==> config.mk <==
export PLATFORM = ihp-sg13g2
export DESIGN_NAME = fight_arena_core
export DESIGN_NICKNAME = d
export VERILOG_FILES = /design/src/rtl/game_pkg.sv /design/src/rtl/fighter_motion.sv /design/src/rtl/fight_arena_core.sv
export SDC_FILE = /design/constraint.sdc
export NUM_CORES = 1
export LEC_CHECK = 0
export ABC_AREA = 1
export BUFFER_PORTS_ARGS = -buffer_cell sg13g2_buf_2
export CORE_ASPECT_RATIO = 1.5
export CORE_MARGIN = 24
export CORE_UTILIZATION = 62
export DETAILED_ROUTE_END_ITERATION = 10
export PLACE_DENSITY = 0.95
export SLEW_MARGIN = 40
export SYNTH_ARGS = -nofsm -noshare
export SYNTH_HDL_FRONTEND = slang
export SYNTH_SLANG_ARGS = --single-unit
==> constraint.sdc <==
create_clock -name i_clk -period 2.65 [get_ports i_clk]
set_input_delay 0.1325 -clock i_clk [delete_from_list [all_inputs] [get_ports i_clk]]
set_output_delay 0.1325 -clock i_clk [all_outputs]
set_load 0.03 [all_outputs]
==> src/rtl/game_pkg.sv <==
// game_pkg: shared vertical-state enum, winner codes and input bit indices for the arena core.
package game_pkg;
  typedef enum logic [1:0] {GROUND, RISE, FALL} vstate_t;
  localparam logic [1:0] WIN_NONE = 2'b00, WIN_P1 = 2'b01, WIN_P2 = 2'b10, WIN_DRAW = 2'b11;
  localparam int IN_CENTER = 0, IN_LEFT = 1, IN_RIGHT = 2, IN_UP = 3, IN_DOWN = 4, IN_ATK = 5, IN_SHIELD = 6;
endpackage

==> src/rtl/fighter_motion.sv <==
// fighter_motion: one fighter's jump FSM, attack edge/cooldown and proposed horizontal position.
module fighter_motion import game_pkg::*; #(
  parameter int SCREEN_W     = 1024,
  parameter int CHAR_W       = 128,
  parameter int GROUND_Y     = 300,
  parameter int STEP         = 1,
  parameter int JUMP_H       = 96,
  parameter int ATK_COOLDOWN = 20
) (
  input  logic       i_clk,
  input  logic       i_rst_n,
  input  logic       i_step,
  input  logic       i_restart,
  input  logic       i_left,
  input  logic       i_right,
  input  logic       i_up,
  input  logic       i_atk,
  input  logic [9:0] i_x,
  output logic [9:0] o_px,
  output logic [9:0] o_y,
  output logic       o_fire,
  output logic       o_attacking
);
  localparam int XMAX = SCREEN_W - CHAR_W;
  localparam int CW = $clog2(ATK_COOLDOWN + 1);
  vstate_t r_vs, w_vs_nx;
  logic [9:0] r_y, w_y_nx;
  logic [CW-1:0] r_cd, w_cd_nx;
  logic r_prev;
  assign o_px = i_left ? (i_x < 10'(STEP) ? 10'd0 : i_x - 10'(STEP)) :
                i_right ? (32'(i_x) + STEP > XMAX ? 10'(XMAX) : i_x + 10'(STEP)) : i_x;
  assign o_fire = i_atk & ~r_prev & (r_cd == '0);
  assign o_y = r_y;
  assign w_cd_nx = o_fire ? CW'(ATK_COOLDOWN) : (r_cd == '0 ? '0 : r_cd - 1'b1);
  always_comb begin
    w_vs_nx = r_vs;
    w_y_nx = r_y;
    case (r_vs)
      GROUND: if (i_up) w_vs_nx = RISE;
      RISE: begin
        w_y_nx = r_y - 10'(STEP);
        if (w_y_nx == 10'(GROUND_Y - JUMP_H)) w_vs_nx = FALL;
      end
      FALL: begin
        w_y_nx = r_y + 10'(STEP);
        if (w_y_nx == 10'(GROUND_Y)) w_vs_nx = GROUND;
      end
      default: w_vs_nx = GROUND;
    endcase
  end
  always_ff @(posedge i_clk or negedge i_rst_n) begin
    if (!i_rst_n) begin
      r_vs <= GROUND;
      r_y <= 10'(GROUND_Y);
      r_cd <= '0;
      r_prev <= 1'b0;
      o_attacking <= 1'b0;
    end else if (i_restart) begin
      r_vs <= GROUND;
      r_y <= 10'(GROUND_Y);
      r_cd <= '0;
      r_prev <= 1'b0;
      o_attacking <= 1'b0;
    end else if (i_step) begin
      r_vs <= w_vs_nx;
      r_y <= w_y_nx;
      r_cd <= w_cd_nx;
      r_prev <= i_atk;
      o_attacking <= w_cd_nx != '0;
    end
  end
endmodule

==> src/rtl/fight_arena_core.sv <==
// fight_arena_core: two-fighter arena with tick enable, overlap arbitration, hit resolution and match state.
module fight_arena_core import game_pkg::*; #(
  parameter int TICK_DIV     = 800_000,
  parameter int SCREEN_W     = 1024,
  parameter int CHAR_W       = 128,
  parameter int CHAR_H       = 128,
  parameter int GROUND_Y     = 300,
  parameter int P1_START_X   = 200,
  parameter int P2_START_X   = 600,
  parameter int STEP         = 1,
  parameter int JUMP_H       = 96,
  parameter int REACH        = 16,
  parameter int MAX_HEALTH   = 15,
  parameter int MAX_SHIELD   = 15,
  parameter int ATK_DMG      = 3,
  parameter int ATK_COOLDOWN = 20
) (
  input  logic       i_clk,
  input  logic       i_rst_n,
  input  logic [6:0] i_p1_inputs,
  input  logic [6:0] i_p2_inputs,
  output logic [9:0] o_p1_x,
  output logic [9:0] o_p1_y,
  output logic [9:0] o_p2_x,
  output logic [9:0] o_p2_y,
  output logic [7:0] o_p1_health,
  output logic [7:0] o_p1_shield,
  output logic [7:0] o_p2_health,
  output logic [7:0] o_p2_shield,
  output logic       o_p1_attacking,
  output logic       o_p2_attacking,
  output logic       o_game_over,
  output logic [1:0] o_winner
);
  localparam int TW = $clog2(TICK_DIV);
  logic [TW-1:0] r_cnt;
  logic [9:0] r_p1_x, r_p2_x, w_px1, w_px2, w_y1, w_y2;
  logic [7:0] r_p1_hp, r_p1_sh, r_p2_hp, r_p2_sh, w_p1_hp_nx, w_p1_sh_nx, w_p2_hp_nx, w_p2_sh_nx;
  logic r_go;
  logic [1:0] r_win;
  logic w_tick, w_restart, w_step, w_fire1, w_fire2, w_ok1, w_ok2, w_both, w_hit1, w_hit2, w_sh1, w_sh2;
  logic w_unused;
  function automatic logic ov(input logic [9:0] ax, ay, bx, by);
    return (int'(ax) < int'(bx) + CHAR_W) && (int'(bx) < int'(ax) + CHAR_W) &&
           (int'(ay) < int'(by) + CHAR_H) && (int'(by) < int'(ay) + CHAR_H);
  endfunction
  function automatic logic in_reach(input logic [9:0] ax, ay, bx, by);
    int g;
    g = (ax <= bx) ? int'(bx) - int'(ax) - CHAR_W : int'(ax) - int'(bx) - CHAR_W;
    return (g <= REACH) && (int'(ay) < int'(by) + CHAR_H) && (int'(by) < int'(ay) + CHAR_H);
  endfunction
  function automatic logic [7:0] sub_sat(input logic [7:0] v);
    return int'(v) > ATK_DMG ? v - 8'(ATK_DMG) : 8'd0;
  endfunction
  assign w_unused = i_p1_inputs[IN_DOWN] | i_p2_inputs[IN_DOWN];
  assign w_tick = r_cnt == TW'(TICK_DIV - 1);
  assign w_restart = w_tick & (i_p1_inputs[IN_CENTER] | i_p2_inputs[IN_CENTER]);
  assign w_step = w_tick & ~r_go & ~w_restart;
  fighter_motion #(.SCREEN_W(SCREEN_W), .CHAR_W(CHAR_W), .GROUND_Y(GROUND_Y), .STEP(STEP),
                   .JUMP_H(JUMP_H), .ATK_COOLDOWN(ATK_COOLDOWN)) u_p1 (
    .i_clk(i_clk), .i_rst_n(i_rst_n), .i_step(w_step), .i_restart(w_restart),
    .i_left(i_p1_inputs[IN_LEFT]), .i_right(i_p1_inputs[IN_RIGHT]), .i_up(i_p1_inputs[IN_UP]),
    .i_atk(i_p1_inputs[IN_ATK]), .i_x(r_p1_x), .o_px(w_px1), .o_y(w_y1), .o_fire(w_fire1),
    .o_attacking(o_p1_attacking));
  fighter_motion #(.SCREEN_W(SCREEN_W), .CHAR_W(CHAR_W), .GROUND_Y(GROUND_Y), .STEP(STEP),
                   .JUMP_H(JUMP_H), .ATK_COOLDOWN(ATK_COOLDOWN)) u_p2 (
    .i_clk(i_clk), .i_rst_n(i_rst_n), .i_step(w_step), .i_restart(w_restart),
    .i_left(i_p2_inputs[IN_LEFT]), .i_right(i_p2_inputs[IN_RIGHT]), .i_up(i_p2_inputs[IN_UP]),
    .i_atk(i_p2_inputs[IN_ATK]), .i_x(r_p2_x), .o_px(w_px2), .o_y(w_y2), .o_fire(w_fire2),
    .o_attacking(o_p2_attacking));
  // Each move is checked against the opponent's current box, then both proposals against each other.
  assign w_ok1 = (w_px1 != r_p1_x) && !ov(w_px1, w_y1, r_p2_x, w_y2);
  assign w_ok2 = (w_px2 != r_p2_x) && !ov(w_px2, w_y2, r_p1_x, w_y1);
  assign w_both = w_ok1 && w_ok2 && ov(w_px1, w_y1, w_px2, w_y2);
  assign w_hit2 = w_fire1 && in_reach(r_p1_x, w_y1, r_p2_x, w_y2);
  assign w_hit1 = w_fire2 && in_reach(r_p1_x, w_y1, r_p2_x, w_y2);
  assign w_sh1 = i_p1_inputs[IN_SHIELD] && r_p1_sh != '0;
  assign w_sh2 = i_p2_inputs[IN_SHIELD] && r_p2_sh != '0;
  assign w_p1_sh_nx = (w_hit1 && w_sh1) ? r_p1_sh - 1'b1 : r_p1_sh;
  assign w_p2_sh_nx = (w_hit2 && w_sh2) ? r_p2_sh - 1'b1 : r_p2_sh;
  assign w_p1_hp_nx = (w_hit1 && !w_sh1) ? sub_sat(r_p1_hp) : r_p1_hp;
  assign w_p2_hp_nx = (w_hit2 && !w_sh2) ? sub_sat(r_p2_hp) : r_p2_hp;
  always_ff @(posedge i_clk or negedge i_rst_n) begin
    if (!i_rst_n) begin
      r_cnt <= '0;
      r_p1_x <= 10'(P1_START_X);
      r_p2_x <= 10'(P2_START_X);
      r_p1_hp <= 8'(MAX_HEALTH);
      r_p2_hp <= 8'(MAX_HEALTH);
      r_p1_sh <= 8'(MAX_SHIELD);
      r_p2_sh <= 8'(MAX_SHIELD);
      r_go <= 1'b0;
      r_win <= WIN_NONE;
    end else begin
      r_cnt <= w_tick ? '0 : r_cnt + 1'b1;
      if (w_restart) begin
        r_p1_x <= 10'(P1_START_X);
        r_p2_x <= 10'(P2_START_X);
        r_p1_hp <= 8'(MAX_HEALTH);
        r_p2_hp <= 8'(MAX_HEALTH);
        r_p1_sh <= 8'(MAX_SHIELD);
        r_p2_sh <= 8'(MAX_SHIELD);
        r_go <= 1'b0;
        r_win <= WIN_NONE;
      end else if (w_step) begin
        if (w_ok1 && !w_both) r_p1_x <= w_px1;
        if (w_ok2 && !w_both) r_p2_x <= w_px2;
        r_p1_hp <= w_p1_hp_nx;
        r_p2_hp <= w_p2_hp_nx;
        r_p1_sh <= w_p1_sh_nx;
        r_p2_sh <= w_p2_sh_nx;
        r_go <= w_p1_hp_nx == '0 || w_p2_hp_nx == '0;
        // Bit 1 flags p1 knocked out, bit 0 flags p2, giving 01/10/11 directly.
        r_win <= {w_p1_hp_nx == '0, w_p2_hp_nx == '0};
      end
    end
  end
  assign o_p1_x = r_p1_x;
  assign o_p2_x = r_p2_x;
  assign o_p1_y = w_y1;
  assign o_p2_y = w_y2;
  assign o_p1_health = r_p1_hp;
  assign o_p2_health = r_p2_hp;
  assign o_p1_shield = r_p1_sh;
  assign o_p2_shield = r_p2_sh;
  assign o_game_over = r_go;
  assign o_winner = r_win;
endmodule

==> flow_summary.json, run 1 <==
{
  "die-area_um2": 45900,
  "required_ns": 2.89,
  "powerDensity_nw_per_um2": 254,
  "clk_pin_slew_worst_paths_ns": 0.02,
  "worst_path_max_delay_cell": "dfrbpq_2",
  "rr_endpoint": "o_p1_shield[6]",
  "start_kind": "flip-flop",
  "whs_ns": 0.0299,
  "synth_area_leaders": "dfrbpq_1, nand2_1, nor2_1",
  "status": "finished with violations",
  "violations": "max-fanout violations, negative setup slack",
  "gp_congestion": 0.539,
  "grt_usage_pct": 12.3,
  "crit_fanout": 8,
  "clockBufferDepth": 3,
  "avgRoutedWirePerCell_um": 28.6,
  "synth_area_um2": 17000,
  "nets": 1710,
  "clock_latency_ns": 0.38,
  "worstHoldPathType": "primary input to asynchronous set/reset pin",
  "drv_fanout": 1,
  "hpwl_mm": 31.2,
  "drv_slew": 0,
  "ff2ff_setup_slack_ns": -0.11,
  "skew_ns": 0.0122,
  "r2r-start": "o_p1_x[5]",
  "ff2ff_path_depth": 27,
  "ant_nets": 0,
  "taps": 0,
  "yosysMostFrequentCell": "nand2_1",
  "synth_cells": 1412,
  "vias": 11900,
  "fmax_ghz": 0.362,
  "htree_levels": 5,
  "die_h_um": 251,
  "preCtsSetupSlack_ns": -0.0688,
  "drc_errors": 0,
  "synth_top_cell_area_share_pct": 32.6,
  "switching_share_pct": 18.5,
  "drive_gt1_share_pct": 20.2,
  "start_util_pct": 64.1,
  "ioPinCount": 93,
  "top_layer": "Metal5",
  "synth_fp_nets": 1428,
  "synth_commonest_cells": "nand2_1, inv_1, nor2_1",
  "drt_iter0_markers": 1414,
  "crit_arrival_ns": 3.01,
  "ir_worst_vdd_v": 0.00869,
  "clockPowerShare_pct": 49.6,
  "avgSynthCellArea_um2": 12.0,
  "core_area_um2": 26500,
  "p_comb_share_pct": 5.0,
  "worst_pin_slew_ns": 0.415,
  "ys_ff_latch": 113,
  "critPathKind": "flip-flop to flip-flop",
  "wl_metal2_mm": 22.5,
  "grt_pass1_vias": 9786,
  "vias_per_cell": 6.97,
  "numCtsBuffers": 49,
  "antenna_found_initial": 0,
  "wl_metal4_mm": 9.65,
  "root_buffer": "buf_8",
  "hold_viol_final": 0,
  "overflow": 0,
  "switchingPower_mw": 0.957,
  "port_buffers": 90,
  "leakage_nw": 547,
  "area_delta_synth_final_pct": 19.9,
  "cap_violations": 0,
  "ys.warnings.count": 1,
  "antenna_cells": 0,
  "routed-wl-metal3_mm": 16.4,
  "cpMostUsedCell": "nand2_2",
  "clock-sinks": 113,
  "rows": 52,
  "die_w_um": 183,
  "fin_ws_ns": -0.114,
  "yosys.area.top_type": "dfrbpq_1",
  "synthFlopType": "dfrbpq_1",
  "cp-end-kind": "flip-flop",
  "p_seq_share_pct": 45.4,
  "synth_cell_types": 36,
  "period_share_pct": 104,
  "period_needed_ns": 2.76,
  "rsz0062_at_grt": "true",
  "setup_violations": 18,
  "grt_start_max_net_pins": 17,
  "cpPeakStageDelay_ns": 0.22,
  "cts_tree": "done",
  "grt_pass1_wl_mm": 65.0,
  "synth-seq-area-share_pct": 32.6,
  "first_pass_iters": 5,
  "wirelength_mm": 48.8,
  "intPower_mw": 4.22,
  "max-slew-margin-rel_pct": 83.5,
  "fin_tns_setup_ns": -0.981
}
==> state kept, by name, indices dropped and copies added, names as in the netlist, 8 cells and up <==
register	flops
o_p1_x	10
r_cnt	20
u_p2.o_y	10
o_p1_health	8
o_p2_x	10
u_p1.o_y	10
o_p2_shield	8
o_p2_health	8
o_p1_shield	8
==> cell type report <==
cell class,instances,area [um2]
multi-input cells,1049,9680
fillers,1076,6130
flip-flops and latches,113,5560
repair buffers,282,2320
clock buffers,49,1500
inverters,199,1240
clock inverters,15,81.6
==> timing repair <==
item,CTS,global route
endpoints found under the hold margin,2,0
pin swaps,9,46
cloned,0,0
setup endpoints to repair,28,49
setup buffers,14,90
hold buffers,2,0
gates resized for setup,16,70
==> metal layers <==
layer	GRT usage, %	vias up
Metal5	0	-
Metal4	2.69	39
Metal2	34.1	5361
Metal1	-	5226
Metal3	14.9	1268
==> power by group through the flow <==
stage	clock network, mW	registers, mW	logic, mW
floorplan	0	2.37	0.134
global placement	0	2.36	0.230
detailed placement	0	2.36	0.237
CTS	2.54	2.35	0.244
global route	2.66	2.35	0.283
finish	2.57	2.35	0.260
==> critical path: cells and delay by family, from the launching register on <==
family / cells / cell delay [ns]
simple gates: 22 / 1.96
flops: 1 / 0.22
xor+xnor: 1 / 0.13
buf+inv: 4 / 0.35
==> per-stage QoR <==
step	total power, mW	util (%)	area (um2)	std cells
CTS	5.13	73.3	19400	1618
global route	5.29	76.9	20400	1707
finish	5.18	76.9	20400	1707
floorplan	2.51	-	17000	1412
detailed placement	2.60	66.6	17700	1538
global placement	2.59	66.6	17700	1538
==> cell families (layout without fill, tap and decap cells) <==
group	Yosys count	count (layout)	share of synthesized area, %
flops	113	113	32.6
compound gates	224	224	12.6
xor+xnor	53	53	4.53
buf+inv	250	545	11.9
mux	3	3	0.320
simple gates	769	769	38.0
==> cells in the final DEF (no fill, tap or decap), types with 2 or more instances in the layout <==
cell type and n:
buf_16 16, xnor2_1 40, nor4_1 6, nand2b_1 12, buf_2 100, dfrbpq_2 16, a221oi_1 6, a21o_1 5
inv_1 187, nor2_2 44, inv_2 15, nand2_1 280, nand3_1 91, a21oi_2 9, and2_1 6, dfrbpq_1 97
xor2_1 13, nor3_1 35, buf_1 173, inv_4 6, nand2_2 65, buf_4 5, dlygate4sd3_1 2, mux2_1 3
nor3_2 11, and3_1 2, nand4_1 27, nand3b_1 11, a21oi_1 71, nor2b_1 11, a22oi_1 31, nor2b_2 10
buf_8 35, o21ai_1 102, nor2_1 151, inv_8 5, and2_2 2, nor4_2 3
==> worst max path at each step <==
stage | slack, ns | end | startpoint
2_1_floorplan | 0.33 | o_p1_shield[6] | o_p2_x[5]
3_3_place_gp | 0.08 | o_p1_shield[6] | o_p2_x[5]
3_5_place_dp | -0.07 | o_p1_shield[6] | o_p2_x[5]
4_1_cts | 0.003 | o_p2_shield[6] | o_p2_x[2]
5_1_grt | -0.34 | o_winner[0] | o_p2_x[5]
6_report | -0.11 | o_p1_shield[6] | o_p1_x[5]
(Power assumes the default switching activity.)
==> run 2, diff against run 1 <==
--- a/config.mk
+++ b/config.mk
@@ -16,3 +16,4 @@
 export SYNTH_ARGS = -nofsm -noshare
 export SYNTH_HDL_FRONTEND = slang
 export SYNTH_SLANG_ARGS = --single-unit
+export TNS_END_PERCENT = 50
==> run 2 against run 1 <==
The flow still finishes with violations (max-fanout violations, negative setup slack). Critical path depth unchanged. Sequential share of layout area about the same. Clock-buffer cell count unchanged. Setup slack worse by 0.12 ns. Utilization down 0.096 points. Maximum frequency down 4.1%. Combinational power about the same. Clock power about the same. Flip-flop and latch count unchanged. Routed wire length down 0.31%. Critical path type unchanged. Critical endpoint is now o_winner[0].
==> flow_summary.json, run 2 (synthesis gave the netlist of run 1 again) <==
{
  "htree_levels": 5,
  "rr_endpoint": "o_winner[0]",
  "clockBufferDepth": 3,
  "required_ns": 2.88,
  "ff2ff_path_depth": 27,
  "period_needed_ns": 2.88,
  "core_area_um2": 26500,
  "die-area_um2": 45900,
  "setup_violations": 20,
  "drc_errors": 0,
  "vias": 11800,
  "max-slew-margin-rel_pct": 83.8,
  "grt_pass1_vias": 9786,
  "cap_violations": 0,
  "fin_ws_ns": -0.233,
  "place_area_um2": 17700,
  "skew_ns": 0.00738,
  "final_common_cell": "nand2_1",
  "drv_slew": 0,
  "grt_pass1_wl_mm": 65.0,
  "clock_latency_ns": 0.37,
  "status": "finished with violations",
  "port_buffers": 90,
  "grt_start_max_net_pins": 17,
  "period_share_pct": 109,
  "leakage_nw": 545,
  "numCtsBuffers": 49,
  "r2r-start": "o_p2_x[5]",
  "vias_per_cell": 6.92,
  "ioPinCount": 93,
  "layout_common_cells": "nand2_1, inv_1, buf_1",
  "cts_tree": "done",
  "ir_worst_vdd_v": 0.0115,
  "drive_gt1_share_pct": 20.1,
  "ant_nets": 0,
  "taps": 0,
  "crit_fanout": 6,
  "crit_arrival_ns": 3.11,
  "violations": "max-fanout violations, negative setup slack",
  "largest_reg_flops": 20,
  "antenna_cells": 0,
  "grt_usage_pct": 12.3,
  "preCtsSetupSlack_ns": -0.0688,
  "root_buffer": "buf_8",
  "drv_fanout": 1,
  "routed-wl-metal3_mm": 16.4,
  "worstHoldPathType": "primary input to asynchronous set/reset pin",
  "drt_iter0_markers": 1265,
  "fmax_ghz": 0.347,
  "hpwl_mm": 31.2,
  "die_w_um": 183,
  "cp-endpoint": "o_winner[0]",
  "wl_metal2_mm": 22.7,
  "nFillCells": 1094,
  "clock-sinks": 113,
  "wirelength_mm": 48.6,
  "die_h_um": 251,
  "top_register": "r_cnt",
  "overflow": 0,
  "avgRoutedWirePerCell_um": 28.5,
  "cp-startpoint": "o_p2_x[5]",
  "area_delta_synth_final_pct": 19.8,
  "hold_viol_final": 0,
  "ff2ff_setup_slack_ns": -0.23,
  "gp_congestion": 0.539,
  "start_kind": "flip-flop",
  "rsz0062_at_grt": "true",
  "powerDensity_nw_per_um2": 254,
  "clk_pin_slew_worst_paths_ns": 0.02,
  "antenna_found_initial": 0,
  "nets": 1707,
  "cp-end-kind": "flip-flop",
  "worst_pin_slew_ns": 0.406,
  "critPathKind": "flip-flop to flip-flop",
  "fin_area_um2": 20400,
  "first_pass_iters": 5,
  "start_util_pct": 64.1,
  "wl_metal4_mm": 9.37,
  "rows": 52
}
-- run 2: cell types whose count changed in the layout (fill, tap and decap cells not counted) --
cell,delta
buf_1,-3
a21oi_1,+1
a21oi_2,-1
and2_1,+1
and2_2,-1
nor2b_1,-1
nor2b_2,+1
-- run 2: layout make-up --
class,count,area [um2],area share [%]
multi-input cells,1049,9680,47.5
repair buffers,279,2290,11.3
clock inverters,15,81.6,0.401
clock buffers,49,1500,7.39
inverters,199,1240,6.07
flip-flops and latches,113,5560,27.3
-- run 2: metrics by stage --
stage                     setup TNS [ns]  util, %  instances  hold slack [ns]  total power, mW
final                              -1.30     76.8       1704           0.0307             5.18
after CTS                              0     73.3       1618          0.00422             5.13
after global placement                 0     66.6       1538            0.257             2.59
after floorplan                        0        -       1412            0.230             2.51
after detailed placement          -0.241     66.6       1538            0.264             2.60
after global routing               -7.00     76.8       1704           0.0283             5.29
-- run 2: worst min path at each step --
stage	to	slack, ns	cells after the start
2_1_floorplan	o_game_over	0.23	0
6_report	r_cnt[13]	0.03	1
3_3_place_gp	r_cnt[0]	0.26	1
5_1_grt	r_cnt[13]	0.03	1
3_5_place_dp	r_cnt[0]	0.26	1
4_1_cts	r_cnt[13]	0.004	1
-- run 2: report_power, final --
group | internal (mW) | total, mW | switching (mW)
Combinational | 0.0845 | 0.259 | 0.175
Sequential | 2.33 | 2.35 | 0.0167
Clock | 1.80 | 2.57 | 0.767
-- run 2: critical path, stage by stage, from the launching register on --
cell and delay, ns:
dfrbpq_2 0.24, inv_8 0.05, nand2_2 0.06, nand2_2 0.09, nor2_2 0.11, inv_2 0.05, nor2_2 0.05, nand2_2 0.05
nand2_2 0.04, nand2_2 0.06, nand2_2 0.07, nand2_2 0.13, nand2_2 0.07, nand3_1 0.17, nand3_1 0.11, nand3_1 0.12
nor2b_2 0.09, nand3_1 0.19, buf_1 0.13, nor2b_1 0.17, nand2_1 0.11, nand2_1 0.07, nand2_1 0.06, nand2_1 0.06
nand3_1 0.11, nor2_1 0.09, nand3_1 0.15, o21ai_1 0.07
-- run 2: metal layers --
layer   global-route usage [%]  share of wire [%]
Metal2                    34.1                 47
Metal3                    14.9                 34
Metal4                    2.69                 19
Metal5                       0               0.34
-- run 2: what timing repair did --
item / in CTS / in global routing
setup buffers: 14 / 87
endpoints found under the setup margin: 28 / 49
hold buffers: 2 / 0
pin swaps: 9 / 45
endpoints found under the hold margin: 2 / 0
gates resized for setup: 16 / 69
==> run 3, diff against run 2 <==
--- a/config.mk
+++ b/config.mk
@@ -12,6 +12,7 @@
 export CORE_UTILIZATION = 62
 export DETAILED_ROUTE_END_ITERATION = 10
 export PLACE_DENSITY = 0.95
+export SKIP_LAST_GASP = 1
 export SLEW_MARGIN = 40
 export SYNTH_ARGS = -nofsm -noshare
 export SYNTH_HDL_FRONTEND = slang
==> run 3 against run 2 <==
The run still ends with max-fanout violations, negative setup slack unresolved. Via count up 0.40%. Final area down 0.28%. Sequential share of layout area grew 0.076 points. Power increased by 0.20%. Routed wire length rose by 0.59%. Register-to-register slack better by 0.03 ns. Clock-buffer cell count unchanged. Global-route usage unchanged. Clock power about the same. Die area unchanged. Critical path depth did not move.
==> flow_summary.json, run 3 (synthesis gave the netlist of run 1 again) <==
{
  "fin_ws_ns": -0.208,
  "grt_pass1_wl_mm": 65.0,
  "wl_metal2_mm": 22.9,
  "final_common_cell": "nand2_1",
  "drv_fanout": 1,
  "area_delta_synth_final_pct": 19.5,
  "overflow": 0,
  "clockBufferDepth": 3,
  "preCtsSetupSlack_ns": -0.0688,
  "ioPinCount": 93,
  "cp-startpoint": "o_p1_x[5]",
  "cts_tree": "done",
  "cp-end-kind": "flip-flop",
  "p_total_mw": 5.19,
  "worst_path_max_delay_cell": "dfrbpq_2",
  "fmax_ghz": 0.350,
  "gp_congestion": 0.539,
  "routed-wl-metal3_mm": 16.5,
  "cap_violations": 0,
  "taps": 0,
  "worst_pin_slew_ns": 0.374,
  "drive_gt1_share_pct": 19.5,
  "first_pass_iters": 5,
  "htree_levels": 5,
  "cpMostUsedCell": "nand2_2",
  "avgRoutedWirePerCell_um": 28.7,
  "clk_pin_slew_worst_paths_ns": 0.03,
  "vias_per_cell": 6.95,
  "hpwl_mm": 31.2,
  "crit_family": "simple AND/OR/NAND/NOR gates",
  "skew_ns": 0.0104,
  "die_w_um": 183,
  "port_buffers": 90,
  "place_area_um2": 17700,
  "start_kind": "flip-flop",
  "r2r-start": "o_p1_x[5]",
  "root_buffer": "buf_8",
  "die-area_um2": 45900,
  "critPathKind": "flip-flop to flip-flop",
  "hold_viol_final": 0,
  "worst-path-buf-inv": 3,
  "powerDensity_nw_per_um2": 256,
  "antenna_cells": 0,
  "required_ns": 2.88,
  "layout_common_cells": "nand2_1, inv_1, buf_1",
  "grt_pass1_vias": 9786,
  "drt_iter0_markers": 1379,
  "ir_worst_vdd_v": 0.0115,
  "ff2ff_setup_slack_ns": -0.21,
  "setup_violations": 14,
  "largest_reg_flops": 20,
  "rsz0062_at_grt": "true",
  "fin_area_um2": 20300,
  "period_share_pct": 108,
  "period_needed_ns": 2.86,
  "drv_slew": 0,
  "nFillCells": 1079,
  "numCtsBuffers": 49,
  "wirelength_mm": 48.9,
  "ant_nets": 0,
  "antenna_found_initial": 0,
  "grt_usage_pct": 12.3,
  "drc_errors": 0,
  "worstHoldPathType": "primary input to asynchronous set/reset pin",
  "start_util_pct": 64.1,
  "max-slew-margin-rel_pct": 85.1,
  "die_h_um": 251,
  "crit_fanout": 8,
  "crit_arrival_ns": 3.09,
  "clock_latency_ns": 0.37,
  "cpPeakStageDelay_ns": 0.22,
  "violations": "max-fanout violations, negative setup slack",
  "leakage_nw": 550,
  "vias": 11800,
  "grt_start_max_net_pins": 17,
  "top_register": "r_cnt",
  "status": "finished with violations",
  "nets": 1707,
  "rows": 52,
  "clock-sinks": 113,
  "wl_metal4_mm": 9.44,
  "core_area_um2": 26500
}
## run 3: cell types whose count changed in the layout (fill, tap and decap cells not counted)
| cell | before | now |
|---|---|---|
| nand2_1 | 280 | 283 |
| nand2_2 | 65 | 62 |
| nor2b_1 | 10 | 13 |
| nor2b_2 | 11 | 8 |
| nor4_1 | 6 | 8 |
| nor4_2 | 3 | 1 |
| a21oi_1 | 72 | 73 |
| a21oi_2 | 8 | 7 |
| nor3_1 | 35 | 36 |
| nor3_2 | 11 | 10 |
## run 3: metal layers
| metal | up-vias | share of wire, % | global-route usage [%] |
|---|---|---|---|
| Metal1 | 5227 | - | - |
| Metal2 | 5348 | 47 | 34.1 |
| Metal3 | 1241 | 34 | 14.9 |
| Metal4 | 24 | 19 | 2.69 |
| Metal5 | - | 0.18 | 0 |
## run 3: power by group
part | switching, mW | total [mW] | internal, mW
combinational | 0.175 | 0.260 | 0.0842
sequential | 0.0176 | 2.35 | 2.33
clock | 0.776 | 2.58 | 1.80
## run 3: what timing repair did
action                                  CTS  global route
setup buffers                            14            87
endpoints found under the hold margin     2             0
endpoints found under the setup margin   28            49
hold buffers                              2             0
gates resized for setup                  16            59
pin swaps                                 9            45
## run 3: path summary, 6_finish.rpt
check | endpoint | cells after the start
max in group asynchronous | o_p1_shield[6] | 5
worst max-delay path | o_winner[0] | 27
worst max register to register | o_winner[0] | 27
min in group i_clk | u_p2.r_vs[0] | 4
worst min register to register | r_cnt[0] | 1
worst min-delay path | r_cnt[13] | 1
## run 3: final cells by class
class	count	area, um2	area share (%)
clock buffers	49	1500	7.41
clock inverters	15	81.6	0.402
multi-input cells	1049	9620	47.4
repair buffers	279	2290	11.3
inverters	199	1240	6.09
flip-flops and latches	113	5560	27.4
## run 3: worst register-to-register path, delay by kind of cell (launching register included)
| family | cells | stage delay [ns] |
|---|---|---|
| AND/OR/NAND/NOR | 23 | 2.21 |
| flip-flops | 1 | 0.22 |
| buffers and inverters | 3 | 0.24 |
| AO/OA/AOI/OAI | 1 | 0.07 |
## run 3: through the flow
step                hold WS, ns  TNS [ns]  util (%)  cells
CTS                     0.00422         0      73.3   1618
finish                   0.0421     -1.10      76.6   1704
global route             0.0403     -6.62      76.6   1704
global placement          0.257         0      66.6   1538
detailed placement        0.264    -0.241      66.6   1538
floorplan                 0.230         0         -   1412
